==> config.mk <==
export PLATFORM = ihp-sg13g2
export DESIGN_NAME = pwm_2ph
export DESIGN_NICKNAME = d
export VERILOG_FILES = /design/src/rtl/pwm_2ph.sv
export SDC_FILE = /design/constraint.sdc
export NUM_CORES = 1
export LEC_CHECK = 0
export BUFFER_PORTS_ARGS = -buffer_cell sg13g2_buf_2
export CAP_MARGIN = 15
export CORE_UTILIZATION = 30
export DETAILED_ROUTE_END_ITERATION = 8
export GPL_TIMING_DRIVEN = 0
export HOLD_SLACK_MARGIN = 0.03
export SKIP_CTS_REPAIR_TIMING = 1
export SYNTH_ARGS = -nofsm -noshare
export SYNTH_HDL_FRONTEND = slang
export SYNTH_SLANG_ARGS = --single-unit
==> constraint.sdc <==
create_clock -name clock -period 3.5 [get_ports clock]
set_input_delay 0.35 -clock clock [delete_from_list [all_inputs] [get_ports clock]]
set_output_delay 0.35 -clock clock [all_outputs]
set_load 0.01 [all_outputs]
==> src/rtl/pwm_2ph.sv <==
// Two-phase PWM generator: phase A and a 180-degree shifted phase B share one
// period counter, with shadowed duty updates at period boundaries and a latched fault trip.
module pwm_2ph #(
    parameter int CNT_W    = 13,
    parameter int PERIOD   = 5000,
    parameter int DUTY_MAX = 4500,
    parameter int DUTY_RST = 0
) (
    input  logic             clock,
    input  logic             rst,
    input  logic             enable,
    input  logic [CNT_W-1:0] duty_in,
    input  logic             duty_wr,
    input  logic             fault_in,
    input  logic             fault_clr,
    output logic             pwm_a,
    output logic             pwm_b,
    output logic             period_start,
    output logic             fault_latched,
    output logic [CNT_W-1:0] duty_active
);

    localparam logic [CNT_W-1:0] CNT_LAST = CNT_W'(PERIOD - 1);
    localparam logic [CNT_W-1:0] DUTY_CAP = CNT_W'(DUTY_MAX);
    localparam logic [CNT_W-1:0] DUTY_INI = CNT_W'(DUTY_RST);
    localparam logic [CNT_W:0]   HALF_P   = (CNT_W + 1)'(PERIOD / 2);
    localparam logic [CNT_W:0]   FULL_P   = (CNT_W + 1)'(PERIOD);

    logic [CNT_W-1:0] cnt_q, cnt_d;
    logic [CNT_W-1:0] shadow_q, shadow_d;
    logic [CNT_W-1:0] duty_q, duty_d;
    logic             pwm_a_q, pwm_a_d;
    logic             pwm_b_q, pwm_b_d;
    logic             pstart_q, pstart_d;
    logic             fault_q, fault_d;

    logic             run;
    logic [CNT_W-1:0] duty_clamped;
    logic [CNT_W:0]   cnt_b_sum;
    logic [CNT_W:0]   cnt_b;

    // A fault seen this cycle halts immediately, ahead of the latch itself.
    assign run          = enable & ~fault_q & ~fault_in;
    assign duty_clamped = (duty_in > DUTY_CAP) ? DUTY_CAP : duty_in;
    assign cnt_b_sum    = {1'b0, cnt_q} + HALF_P;
    assign cnt_b        = (cnt_b_sum >= FULL_P) ? (cnt_b_sum - FULL_P) : cnt_b_sum;

    always_comb begin
        cnt_d    = '0;
        shadow_d = duty_wr ? duty_clamped : shadow_q;
        duty_d   = duty_q;
        pwm_a_d  = 1'b0;
        pwm_b_d  = 1'b0;
        pstart_d = 1'b0;
        fault_d  = fault_q;

        if (run) begin
            cnt_d    = (cnt_q == CNT_LAST) ? '0 : cnt_q + CNT_W'(1);
            pwm_a_d  = (cnt_q < duty_q);
            pwm_b_d  = (cnt_b < {1'b0, duty_q});
            pstart_d = (cnt_q == '0);
        end

        // Loading the next shadow value covers the same-cycle write bypass.
        if (!run || cnt_q == CNT_LAST) begin
            duty_d = shadow_d;
        end

        if (fault_in) begin
            fault_d = 1'b1;
        end else if (fault_clr) begin
            fault_d = 1'b0;
        end
    end

    always_ff @(posedge clock) begin
        if (rst) begin
            cnt_q    <= '0;
            shadow_q <= DUTY_INI;
            duty_q   <= DUTY_INI;
            pwm_a_q  <= 1'b0;
            pwm_b_q  <= 1'b0;
            pstart_q <= 1'b0;
            fault_q  <= 1'b0;
        end else begin
            cnt_q    <= cnt_d;
            shadow_q <= shadow_d;
            duty_q   <= duty_d;
            pwm_a_q  <= pwm_a_d;
            pwm_b_q  <= pwm_b_d;
            pstart_q <= pstart_d;
            fault_q  <= fault_d;
        end
    end

    assign pwm_a         = pwm_a_q;
    assign pwm_b         = pwm_b_q;
    assign period_start  = pstart_q;
    assign fault_latched = fault_q;
    assign duty_active   = duty_q;

endmodule
After elaboration in Yosys (flattened, before gate mapping)
Cells that the tools add are included.
- output and inout port bits: 17
- register bits: 43
- logic and storage cells: 31
- input port bits: 19
- bitwise operators: 5
- reductions and logical operators: 6
- magnitude comparators: 4
- muxes and demuxes: 5
- equal/unequal tests: 1
- add/subtract/negate cells: 3
- operators by type and width (cell ; number):
    13-bit two-way mux ; 2
    13-bit by 12-bit adder with 14-bit output, second input constant ; 1
    14-bit by 13-bit >= comparator with 1-bit output, second input constant ; 1
    14-bit by 13-bit < comparator with 1-bit output ; 1
    14-bit two-way mux ; 1
    14-bit by 13-bit subtractor with 14-bit output, second input constant ; 1
    13-bit by 1-bit adder with 13-bit output, second input constant ; 1
    13-bit == test, second input constant ; 1
    13-bit > comparator, second input constant ; 1
    13-bit logical NOT ; 1
    13-bit < comparator ; 1
    1-bit NOT ; 3
    3-bit OR reduction ; 1
    1-bit bitwise AND ; 2
    1-bit two-way mux ; 2
    2-bit nonzero test ; 1
    2-bit OR reduction ; 1
    1-bit logical NOT ; 1
    1-bit logical OR ; 1

Logic depth before layout (Yosys ltp)
Gate-level depths: netlist of the first run.
- depth after elaboration: 5
- mapped depth: 11
- mapped depth without buffers: 9

Least setup slack after synthesis of the first run
Ideal clock, no wire load.
- path kind: register to register
- from: register cnt_q[5]
- to: register pwm_b_q (netlist: pwm_b)
- clock period less this slack: 1.536 ns
- data required time: 3.377 ns
- path buffers: 2
- library setup time: 0.123 ns
- slack: 1.964 ns
- cell stages (with the launch flop): 12
- arrival time: 1.412 ns
- cells stage by stage: dfrbpq_1 buf_16 or4_1 a221oi_1 buf_4 mux2_1 xnor2_1 nand2_1 nand4_1 a21oi_1 o21ai_1 a21oi_1
- word-level cells in the longest chain between the ends: 4
- elaborated cells between the ends (all ways): 5
- those cells by class: add/sub: 2; order compare: 2; mux: 1
- RTL lines (element ; line ; RTL):
    start, declared ; 29 ; logic [CNT_W-1:0] cnt_q, cnt_d;
    start signal, assigned ; 86 ; cnt_q <= cnt_d;
    13-bit by 12-bit adder with 14-bit output (*) ; 45 ; assign cnt_b_sum = {1'b0, cnt_q} + HALF_P;
    14-bit by 13-bit subtractor with 14-bit output / 14-bit by 13-bit >= comparator with 1-bit output (equally long branches) ; 46 ; assign cnt_b = (cnt_b_sum >= FULL_P) ? (cnt_b_sum - FULL_P) : cnt_b_sum;
    14-bit two-way mux (*) ; 46 ;
    14-bit by 13-bit < comparator with 1-bit output (*) ; 60 ; pwm_b_d = (cnt_b < {1'b0, duty_q});
    end signal, assigned ; 90 ; pwm_b_q <= pwm_b_d;
    end, declared ; 33 ; logic pwm_b_q, pwm_b_d;
Mark *: on every way between the ends. The rest lies on a longest branch, timed or not.
A chain may end at the register's enable or synchronous reset.

Worst setup path in the final report of the first run
Same ends and word-level chain as after synthesis.

==> results by group, run 1 <==
Setup path
  – CP Capture Type: flip-flop
  – Cell with the largest stage delay on the worst path: sg13g2_or4_1
  – Worst path cell trace: buf_16, buf_1, or4_1, a221oi_1, buf_4, buf_1, mux2_1, xnor2_1, nand2_1, nand4_1, a21oi_1, o21ai_1, a21oi_1
  – Crit path to: pwm_b
  – Worst R2R Path Depth: 13
  – Required time of the critical path: approximately 3.6 ns
  – FF-to-FF setup slack: about 1.4 ns
  – Maximum fanout count along the critical path: 8
  – Destination of the worst register-to-register timing path: pwm_b
  – Worst flop-to-flop path startpoint: cnt_q[5]
  – Launch point of the worst path: cnt_q[5]
  – Setup CP Type: reg2reg
  – Crit path largest cell delay: 0.27 ns
  – Signal arrival time at the worst endpoint: between 2 and 2.5 ns
  – Critical path startpoint category: flip-flop

Floorplan
  – Ports placed on the boundary: 36
  – DIE AREA: ~28000 µm²
  – Core region area: between 15000 and 20000 µm²
  – Number of core rows: 34
  – DIE WIDTH: between 150 and 200 µm
  – Tapcell count: 0
  – Die Ht: approximately 170 µm
  – Initial standard-cell utilization of the core: slightly above 30%

Yosys
  – FF+latch count, synth: between 40 and 50
  – Leading cell types by count after synthesis: sg13g2_dfrbpq_1, sg13g2_a21oi_1, sg13g2_inv_1
  – Area share of the leading cell type in the synthesized netlist: a little over 40%
  – Cell taking the most area after synthesis: sg13g2_dfrbpq_1
  – Summed instance area of the synthesized netlist: roughly 5000 µm²
  – Largest cells by area after synthesis: sg13g2_dfrbpq_1, sg13g2_a21oi_1, sg13g2_nor2_1, sg13g2_o21ai_1, sg13g2_nand2_1
  – Number of warnings reported in the yosys synthesis log: 1
  – Library cell with the highest instance count after synthesis: sg13g2_dfrbpq_1
  – Number of cells produced by synthesis: 368
  – Synth Area per Inst: 14.0 µm²
  – Proportion of synthesized chip area in sequential cells: 41.0%
  – Number of distinct library cells after synthesis: 33
  – Multiplexer share of the synthesized area: 0.706%
  – Most used flip-flop cell after synthesis: sg13g2_dfrbpq_1
  – Share of the synthesized netlist area taken by xor and xnor gates: 5.64%
  – Largest family of logic cells by synthesized area: simple AND/OR/NAND/NOR gates
  – Simple-gate area share of the yosys netlist: 23.2%
  – Area fraction in compound gates after synthesis: 20.0%

Global routing
  – Vias in the first global route: about 2800
  – Number of antenna violations at the first check in global routing: 0
  – All-Layer GR Usage: 5.28%
  – Pin count of the biggest net entering global routing: 9
  – Wire length of the first global-routing pass: 16900 µm
  – Total gr overflow: 0

STA
  – Hold violation count in the final report: 0
  – RSZ-0062 raised after global routing: no
  – Max Freq: 0.468 GHz
  – Smallest hold slack: 0.275 ns
  – Max-fanout violation count: 0
  – Finish-stage setup viols: 0
  – Setup slack of the critical path after layout: approximately 1.4 ns
  – Transition time of the tightest slew-check pin: 0.399 ns
  – Worst slew margin relative to its limit: roughly 84%
  – Final period utilization: about three fifths
  – Total Negative Setup Slacks: 0 ns
  – Time the final worst path needs with I/O delays and setup: 2.14 ns
  – Skew final: around 0.006 ns
  – Max Slew Vio Count: 0

Drt
  – Antenna Violating Nets Remaining: 0
  – Routed wire per std cell: ~22 µm
  – Violation count after the first detailed-routing iteration: 160
  – Routed wire length: roughly 10000 µm
  – Remaining design rule violation count: 0
  – Number of vias per cell: approximately 5.7
  – Pre-antenna DRT Iters: 4
  – Via total after detailed routing: between 2000 and 3000

Power and ir drop
  – PnR Total Power: around 1 mW
  – Peak supply drop: roughly 2.3 mV
  – Static Leak: 686 nW
  – Ratio of total power to cell area: 165 nW/µm²

Clock network
  – Level count of the clock H-tree: 3
  – Clock transition at the register clock pins on the worst setup and hold paths after CTS: 0.05 ns
  – CTS root buffer: sg13g2_buf_4
  – Number of CTS-inserted buffers: 9
  – Number of clock sinks: 43
  – Worst-skew pair later-pin latency: around 0.24 ns
  – Clock Tree Buf Depth: 2
  – CTS tree: done

Worst hold path
  – Classification of the worst-slack hold path: in2reg

Placement
  – Number of placed cells counting well taps: around 470
  – Area after detailed placement: approximately 6000 µm²
  – HPWL Detailed: ~8500 µm
  – Port Buf Inserts: 35
  – Worst setup timing slack at the placement stage: around 1.4 ns
  – Weighted congestion at the end of routability-driven global placement: a little under 0.5

Final layout
  – Inserted Diodes: 0
  – Final Core Density: 36.2%
  – Final Cell Area: around 6000 µm²
  – Area added between synthesis and finish: 18.0%
  – Proportion of layout cells with a drive suffix above 1: 11.7%
  – Post-route insts no fill: approximately 480
  – Final layout net count: ~500

Outcome
  – Result of the run: finished clean

Flow run
  – Number of max-capacitance violations reported: 0
-- critical path: cells and delay by family (launching register included) --
kind / cells / cell delay [ns]
xor+xnor: 1 / 0.11
flops: 1 / 0.21
mux: 1 / 0.21
buf+inv: 4 / 0.54
simple gates: 3 / 0.48
compound gates: 4 / 0.45
-- worst min path at each step --
stage | from | end | slack [ns] | cells after the start
2_1_floorplan | shadow_q[10] | shadow_q[10] | 0.28 | 2
3_3_place_gp | shadow_q[9] | shadow_q[9] | 0.30 | 2
3_5_place_dp | shadow_q[10] | shadow_q[10] | 0.30 | 2
4_1_cts | rst | shadow_q[10] | 0.26 | 2
5_1_grt | rst | shadow_q[10] | 0.25 | 2
6_report | rst | shadow_q[10] | 0.28 | 2
-- layout by cell type (no fill, tap or decap), drive strengths merged --
master and n:
xnor2 16, a221oi 8, xor2 4, buf 84, nand4 8, nor2 38, nor4 5, nand2 33
tiehi 43, nand3 11, nor2b 4, nor3 9, or3 2, a21o 5, and4 2, nand2b 5
and2 5, a22oi 19, dfrbpq 43, or4 2, mux2 2, or2 10, inv 47, nand3b 4
a21oi 43, o21ai 27
-- layout make-up --
| cell class | count | area [µm²] |
|---|---|---|
| flip-flops and latches | 43 | 2110 |
| fillers | 1127 | 10700 |
| clock inverters | 5 | 27.2 |
| multi-input cells | 262 | 2550 |
| inverters | 42 | 229 |
| clock buffers | 9 | 131 |
| repair buffers | 55 | 463 |
| plain buffers | 20 | 252 |
| tie cells | 43 | 312 |
-- where the power goes --
group          switching, mW  total [mW]  internal, mW
registers             0.0107       0.698         0.687
clock network          0.121       0.221        0.0989
logic                 0.0494      0.0829        0.0334
-- logic make-up after synthesis --
group                     after synthesis
AOI/OAI and AO/OA                     102
xor gates and xnor gates               20
and+or+nand+nor                       138
muxes                                   2
other                                   1
buffers and inverters                  62
DFF                                    43
-- registers in the layout (all words and copies together) (netlist names) --
name / flops
shadow_q: 13
fault_latched: 1
pwm_a: 1
pwm_b: 1
cnt_q: 13
period_start: 1
duty_active: 13
-- layer usage --
layer | routed length (µm) | track usage (%) | share of wire [%]
Metal5 | 55 | 0 | 0.53
Metal2 | 5490 | 13.4 | 53
Metal4 | 444 | 0.263 | 4.3
Metal3 | 4450 | 8.11 | 43
Note: power is estimated with default switching activity, not from simulation.
==> run 2: changes to the inputs <==
==> constraint.sdc (replaced) <==
create_clock -name clock -period 2.2 [get_ports clock]
set_input_delay 0.22 -clock clock [delete_from_list [all_inputs] [get_ports clock]]
set_output_delay 0.22 -clock clock [all_outputs]
set_load 0.01 [all_outputs]
==> run 2 against run 1 <==
Effect of this change:
- clock skew increased by 0.0015 ns
- non-clock buffer count unchanged
- core utilization increased by 0.054 points
- sequential share of layout area decreased by 0.052 points
- die area unchanged
- maximum frequency increased by 3.4%
- design area increased by 0.15%
- critical path depth unchanged
- combinational power increased by 59%
- total power increased by 59%
==> results by group, run 2 (synthesis gave the netlist of run 1 again) <==
Clock network
  – Clock Tree Buf Depth: 2
  – Clock transition at the register clock pins on the worst setup and hold paths after CTS: ~0.050 ns
  – Number of clock sinks: 43
  – Number of CTS-inserted buffers: 9
  – Worst-skew pair later-pin latency: between 0.2 and 0.25 ns
  – CTS tree: done
  – Level count of the clock H-tree: 3
  – CTS root buffer: sg13g2_buf_4

Setup path
  – Worst path cell trace: buf_16, buf_1, or4_1, a221oi_1, buf_4, buf_2, mux2_1, xnor2_1, nand2_1, nand4_1, a21oi_1, o21ai_1, a21oi_1
  – Crit path largest cell delay: 0.27 ns
  – Worst path bufs/invs: 4
  – Most prevalent standard cell on the critical path: sg13g2_a21oi_1
  – Setup CP Type: reg2reg
  – Required time of the critical path: roughly 2.3 ns
  – CP Capture Type: flip-flop
  – Cell with the largest stage delay on the worst path: sg13g2_or4_1
  – Critical path startpoint category: flip-flop
  – Critical path's top delay family: buffers and inverters
  – Maximum fanout count along the critical path: 8
  – Signal arrival time at the worst endpoint: 2.18 ns

Global routing
  – Number of antenna violations at the first check in global routing: 0
  – Vias in the first global route: around 2800
  – Wire length of the first global-routing pass: roughly 17000 µm
  – Pin count of the biggest net entering global routing: 9
  – All-Layer GR Usage: between 5 and 6%
  – Total gr overflow: 0

Placement
  – Area after detailed placement: just under 6000 µm²
  – HPWL Detailed: 8500 µm
  – Number of placed cells counting well taps: around 470
  – Worst setup timing slack at the placement stage: between 0.08 and 0.09 ns
  – Port Buf Inserts: 35
  – Weighted congestion at the end of routability-driven global placement: about 0.48

Drt
  – Remaining design rule violation count: 0
  – Antenna Violating Nets Remaining: 0
  – Routed wire length: between 10000 and 15000 µm
  – Pre-antenna DRT Iters: 5
  – Violation count after the first detailed-routing iteration: around 140
  – Via total after detailed routing: 2717
  – Number of vias per cell: between 5 and 6
  – Routed wire per std cell: roughly 22 µm

STA
  – RSZ-0062 raised after global routing: yes
  – Hold violation count in the final report: 0
  – Smallest hold slack: 0.143 ns
  – Worst slew margin relative to its limit: roughly 84%
  – Skew final: between 0.007 and 0.008 ns
  – Total Negative Setup Slacks: 0 ns
  – Max Freq: between 0.4 and 0.5 GHz
  – Final period utilization: a little over nine tenths
  – Setup slack of the critical path after layout: ~0.13 ns
  – Max-fanout violation count: 0
  – Transition time of the tightest slew-check pin: a little under 0.4 ns
  – Finish-stage setup viols: 0
  – Max Slew Vio Count: 0
  – Time the final worst path needs with I/O delays and setup: 2.07 ns

Floorplan
  – Ports placed on the boundary: 36
  – Number of core rows: 34
  – Initial standard-cell utilization of the core: 30.7%
  – Core region area: ~17000 µm²
  – DIE AREA: 27500 µm²
  – Tapcell count: 0
  – Die Ht: between 150 and 200 µm
  – DIE WIDTH: 166 µm

Final layout
  – Inserted Diodes: 0
  – Final Cell Area: about 6000 µm²
  – Proportion of layout cells with a drive suffix above 1: approximately an eighth
  – Post-route insts no fill: 479
  – Commonest non-fill, non-tap cell in the layout: sg13g2_inv_1
  – Commonest non-fill, non-tap cells in the layout: sg13g2_inv_1, sg13g2_dfrbpq_1, sg13g2_tiehi, sg13g2_a21oi_1
  – Final layout net count: ~500
  – Final Core Density: between 30% and 40%
  – Area added between synthesis and finish: 18.2%

Power and ir drop
  – PnR Total Power: around 1.6 mW
  – Static Leak: around 690 nW
  – Peak supply drop: approximately 3.8 mV
  – Ratio of total power to cell area: between 200 and 300 nW/µm²

Flow run
  – Number of max-capacitance violations reported: 0

Worst hold path
  – Classification of the worst-slack hold path: in2reg

Outcome
  – Result of the run: finished clean
## run 2: final timing paths
check	from	to	slack (ns)	cells after the start
worst max-delay path	cnt_q[5]	pwm_b	0.13	13
worst min-delay path	rst	shadow_q[10]	0.14	2
worst max register to register	cnt_q[5]	pwm_b	0.13	13
worst min register to register	shadow_q[10]	shadow_q[10]	0.32	2
## run 2: where the power goes
group	switching, mW	internal [mW]
Clock	0.195	0.157
Sequential	0.0169	1.09
Combinational	0.0789	0.0535
## run 2: area by class of cell
type | count | area (µm²)
fill | 1127 | 10700
clock buffer | 9 | 131
inverter | 42 | 229
tie | 43 | 312
timing repair buffer | 55 | 468
clock inverter | 5 | 27.2
multi-input combinational | 262 | 2550
sequential | 43 | 2110
buffer | 20 | 252
## run 2: routing by layer
metal	track usage, %	wire [µm]	up-vias
Metal1	-	-	1481
Metal4	0.263	374	0
Metal2	13.4	5600	1176
Metal3	8.11	4490	60
Metal5	0	0	-
==> run 3: changes to the inputs <==
--- a/config.mk
+++ b/config.mk
@@ -9,8 +9,8 @@
 export CAP_MARGIN = 15
 export CORE_UTILIZATION = 30
 export DETAILED_ROUTE_END_ITERATION = 8
-export GPL_TIMING_DRIVEN = 0
 export HOLD_SLACK_MARGIN = 0.03
+export RECOVER_POWER = 50
 export SKIP_CTS_REPAIR_TIMING = 1
 export SYNTH_ARGS = -nofsm -noshare
 export SYNTH_HDL_FRONTEND = slang
==> run 3 against run 2 <==
Effect of this change:
- sequential cell count did not move
- cell count decreased by 4.0%
- combinational power fell by 5%
- total power shrank 1.5%
- design area decreased by 4.7%
- via count down 0.81%
- critical path depth down 3
- register-to-register slack improved by 0.12 ns
- first-iteration DRC count down 23%
- clock skew decreased by 0.0038 ns
- clock power decreased by 5%
- largest power group unchanged
==> results by group, run 3 (synthesis gave the netlist of run 1 again) <==
Placement
  – Weighted congestion at the end of routability-driven global placement: 0.482
  – Port Buf Inserts: 35
  – HPWL Detailed: 8050 µm

Setup path
  – Setup CP Type: reg2reg
  – FF-to-FF setup slack: roughly 0.25 ns
  – Required time of the critical path: ~2.3 ns
  – Cell with the largest stage delay on the worst path: sg13g2_a221oi_1
  – Worst R2R Path Depth: 10
  – Most prevalent standard cell on the critical path: sg13g2_a21oi_1
  – Destination of the worst register-to-register timing path: pwm_b
  – Crit path largest cell delay: ~0.45 ns
  – Signal arrival time at the worst endpoint: ~2 ns
  – Worst flop-to-flop path startpoint: cnt_q[2]
  – CP Capture Type: flip-flop
  – Maximum fanout count along the critical path: 7
  – Worst path cell trace: or4_1, a221oi_1, buf_1, a21oi_1, nor2b_1, a21oi_1, nor3_1, a21oi_1, o21ai_1, a21oi_1
  – Critical path startpoint category: flip-flop

Power and ir drop
  – Static Leak: between 700 and 800 nW
  – PnR Total Power: around 1.6 mW
  – Peak supply drop: ~2.9 mV
  – Ratio of total power to cell area: about 270 nW/µm²

Outcome
  – Result of the run: finished clean

Final layout
  – Area added between synthesis and finish: 12.6%
  – Commonest non-fill, non-tap cell in the layout: sg13g2_inv_1
  – Reg area: approximately 2100 µm²
  – Inserted Diodes: 0
  – Area occupied by multi-input gates: around 2500 µm²
  – Layout filler cell count: 1117
  – Final layout net count: approximately 480
  – Proportion of layout cells with a drive suffix above 1: approximately 6.3%
  – Final Core Density: 34.5%
  – Commonest non-fill, non-tap cells in the layout: sg13g2_inv_1, sg13g2_dfrbpq_1, sg13g2_tiehi, sg13g2_a21oi_1, sg13g2_buf_1

Clock network
  – Number of clock sinks: 43
  – Worst-skew pair later-pin latency: between 0.2 and 0.25 ns
  – Clock transition at the register clock pins on the worst setup and hold paths after CTS: 0.05 ns
  – CTS tree: done
  – Clock Tree Buf Depth: 2
  – CTS root buffer: sg13g2_buf_4
  – Level count of the clock H-tree: 3
  – Number of CTS-inserted buffers: 9

Global routing
  – Total gr overflow: 0
  – Vias in the first global route: 2758
  – Number of antenna violations at the first check in global routing: 0
  – Wire length of the first global-routing pass: 16600 µm
  – All-Layer GR Usage: around 5.1%
  – Pin count of the biggest net entering global routing: 9

Drt
  – Remaining design rule violation count: 0
  – Violation count after the first detailed-routing iteration: around 110
  – Via total after detailed routing: 2695
  – Number of vias per cell: around 6
  – Antenna Violating Nets Remaining: 0
  – Pre-antenna DRT Iters: 4
  – Routed wire per std cell: around 22 µm
  – Routed wire length: 9940 µm

STA
  – Total Negative Setup Slacks: 0 ns
  – Smallest hold slack: ~0.16 ns
  – Worst slew margin relative to its limit: roughly four fifths
  – RSZ-0062 raised after global routing: no
  – Finish-stage setup viols: 0
  – Max Slew Vio Count: 0
  – Max Freq: around 0.51 GHz
  – Transition time of the tightest slew-check pin: just over 0.5 ns
  – Hold violation count in the final report: 0
  – Final period utilization: between 80% and 90%
  – Skew final: ~0.0037 ns
  – Time the final worst path needs with I/O delays and setup: between 1.5 and 2 ns
  – Max-fanout violation count: 0

Worst hold path
  – Classification of the worst-slack hold path: in2reg
  – Worst hold path stage count: 3
  – Hold wc startpoint: fault_in
  – End of the worst hold path: fault_latched

Floorplan
  – DIE WIDTH: 166 µm
  – Tapcell count: 0
  – Number of core rows: 34
  – Die Ht: around 170 µm
  – Core region area: about 17000 µm²
  – DIE AREA: between 20000 and 30000 µm²
  – Initial standard-cell utilization of the core: 30.7%
  – Ports placed on the boundary: 36

Flow run
  – Number of max-capacitance violations reported: 0
==> run 3: power by group <==
| group | switching, mW | internal, mW | total (mW) |
|---|---|---|---|
| logic | 0.0779 | 0.0473 | 0.125 |
| registers | 0.0163 | 1.09 | 1.11 |
| clock network | 0.178 | 0.157 | 0.336 |
| total | 0.273 | 1.30 | 1.57 |
==> run 3: worst max path at each step <==
| stage | slack, ns | start | endpoint | depth (start not counted) |
|---|---|---|---|---|
| 2_1_floorplan | 0.66 | cnt_q[5] | pwm_b | 11 |
| 3_3_place_gp | 0.35 | cnt_q[2] | pwm_b | 10 |
| 3_5_place_dp | 0.27 | cnt_q[2] | pwm_b | 10 |
| 4_1_cts | 0.25 | cnt_q[2] | pwm_b | 10 |
| 5_1_grt | 0.06 | cnt_q[2] | pwm_b | 10 |
| 6_report | 0.25 | cnt_q[2] | pwm_b | 10 |
==> run 3: per-stage QoR <==
| step | instance area [µm²] | setup WS (ns) | instances |
|---|---|---|---|
| floorplan | 5450 | 0.664 | 410 |
| global placement | 5670 | 0.350 | 446 |
| detailed placement | 5670 | 0.266 | 446 |
| CTS | 5820 | 0.246 | 460 |
| global route | 5790 | 0.0601 | 460 |
| finish | 5790 | 0.251 | 460 |
==> run 3: layout make-up <==
cell class	instances	share of cell area (%)
Clock buffer	9	2.26
Clock inverter	5	0.470
Inverter	42	3.95
Multi-Input combinational cell	262	44.0
Sequential cell	43	36.4
Tie cell	43	5.39
Timing Repair Buffer	56	7.52
==> run 3: critical path: cells and delay by family (launching register included) <==
family                 cells  cell delay [ns]
flip-flops                 1             0.24
AND/OR/NAND/NOR            3             0.51
AO/OA/AOI/OAI              6             0.89
buffers and inverters      1             0.20
==> run 3: routing by layer <==
layer   vias up  track usage, %  routed length (µm)
Metal4        0               0                 534
Metal2     1196            13.6                5260
Metal5        -               0                   0
Metal3       69            7.58                4150
Metal1     1430               -                   -
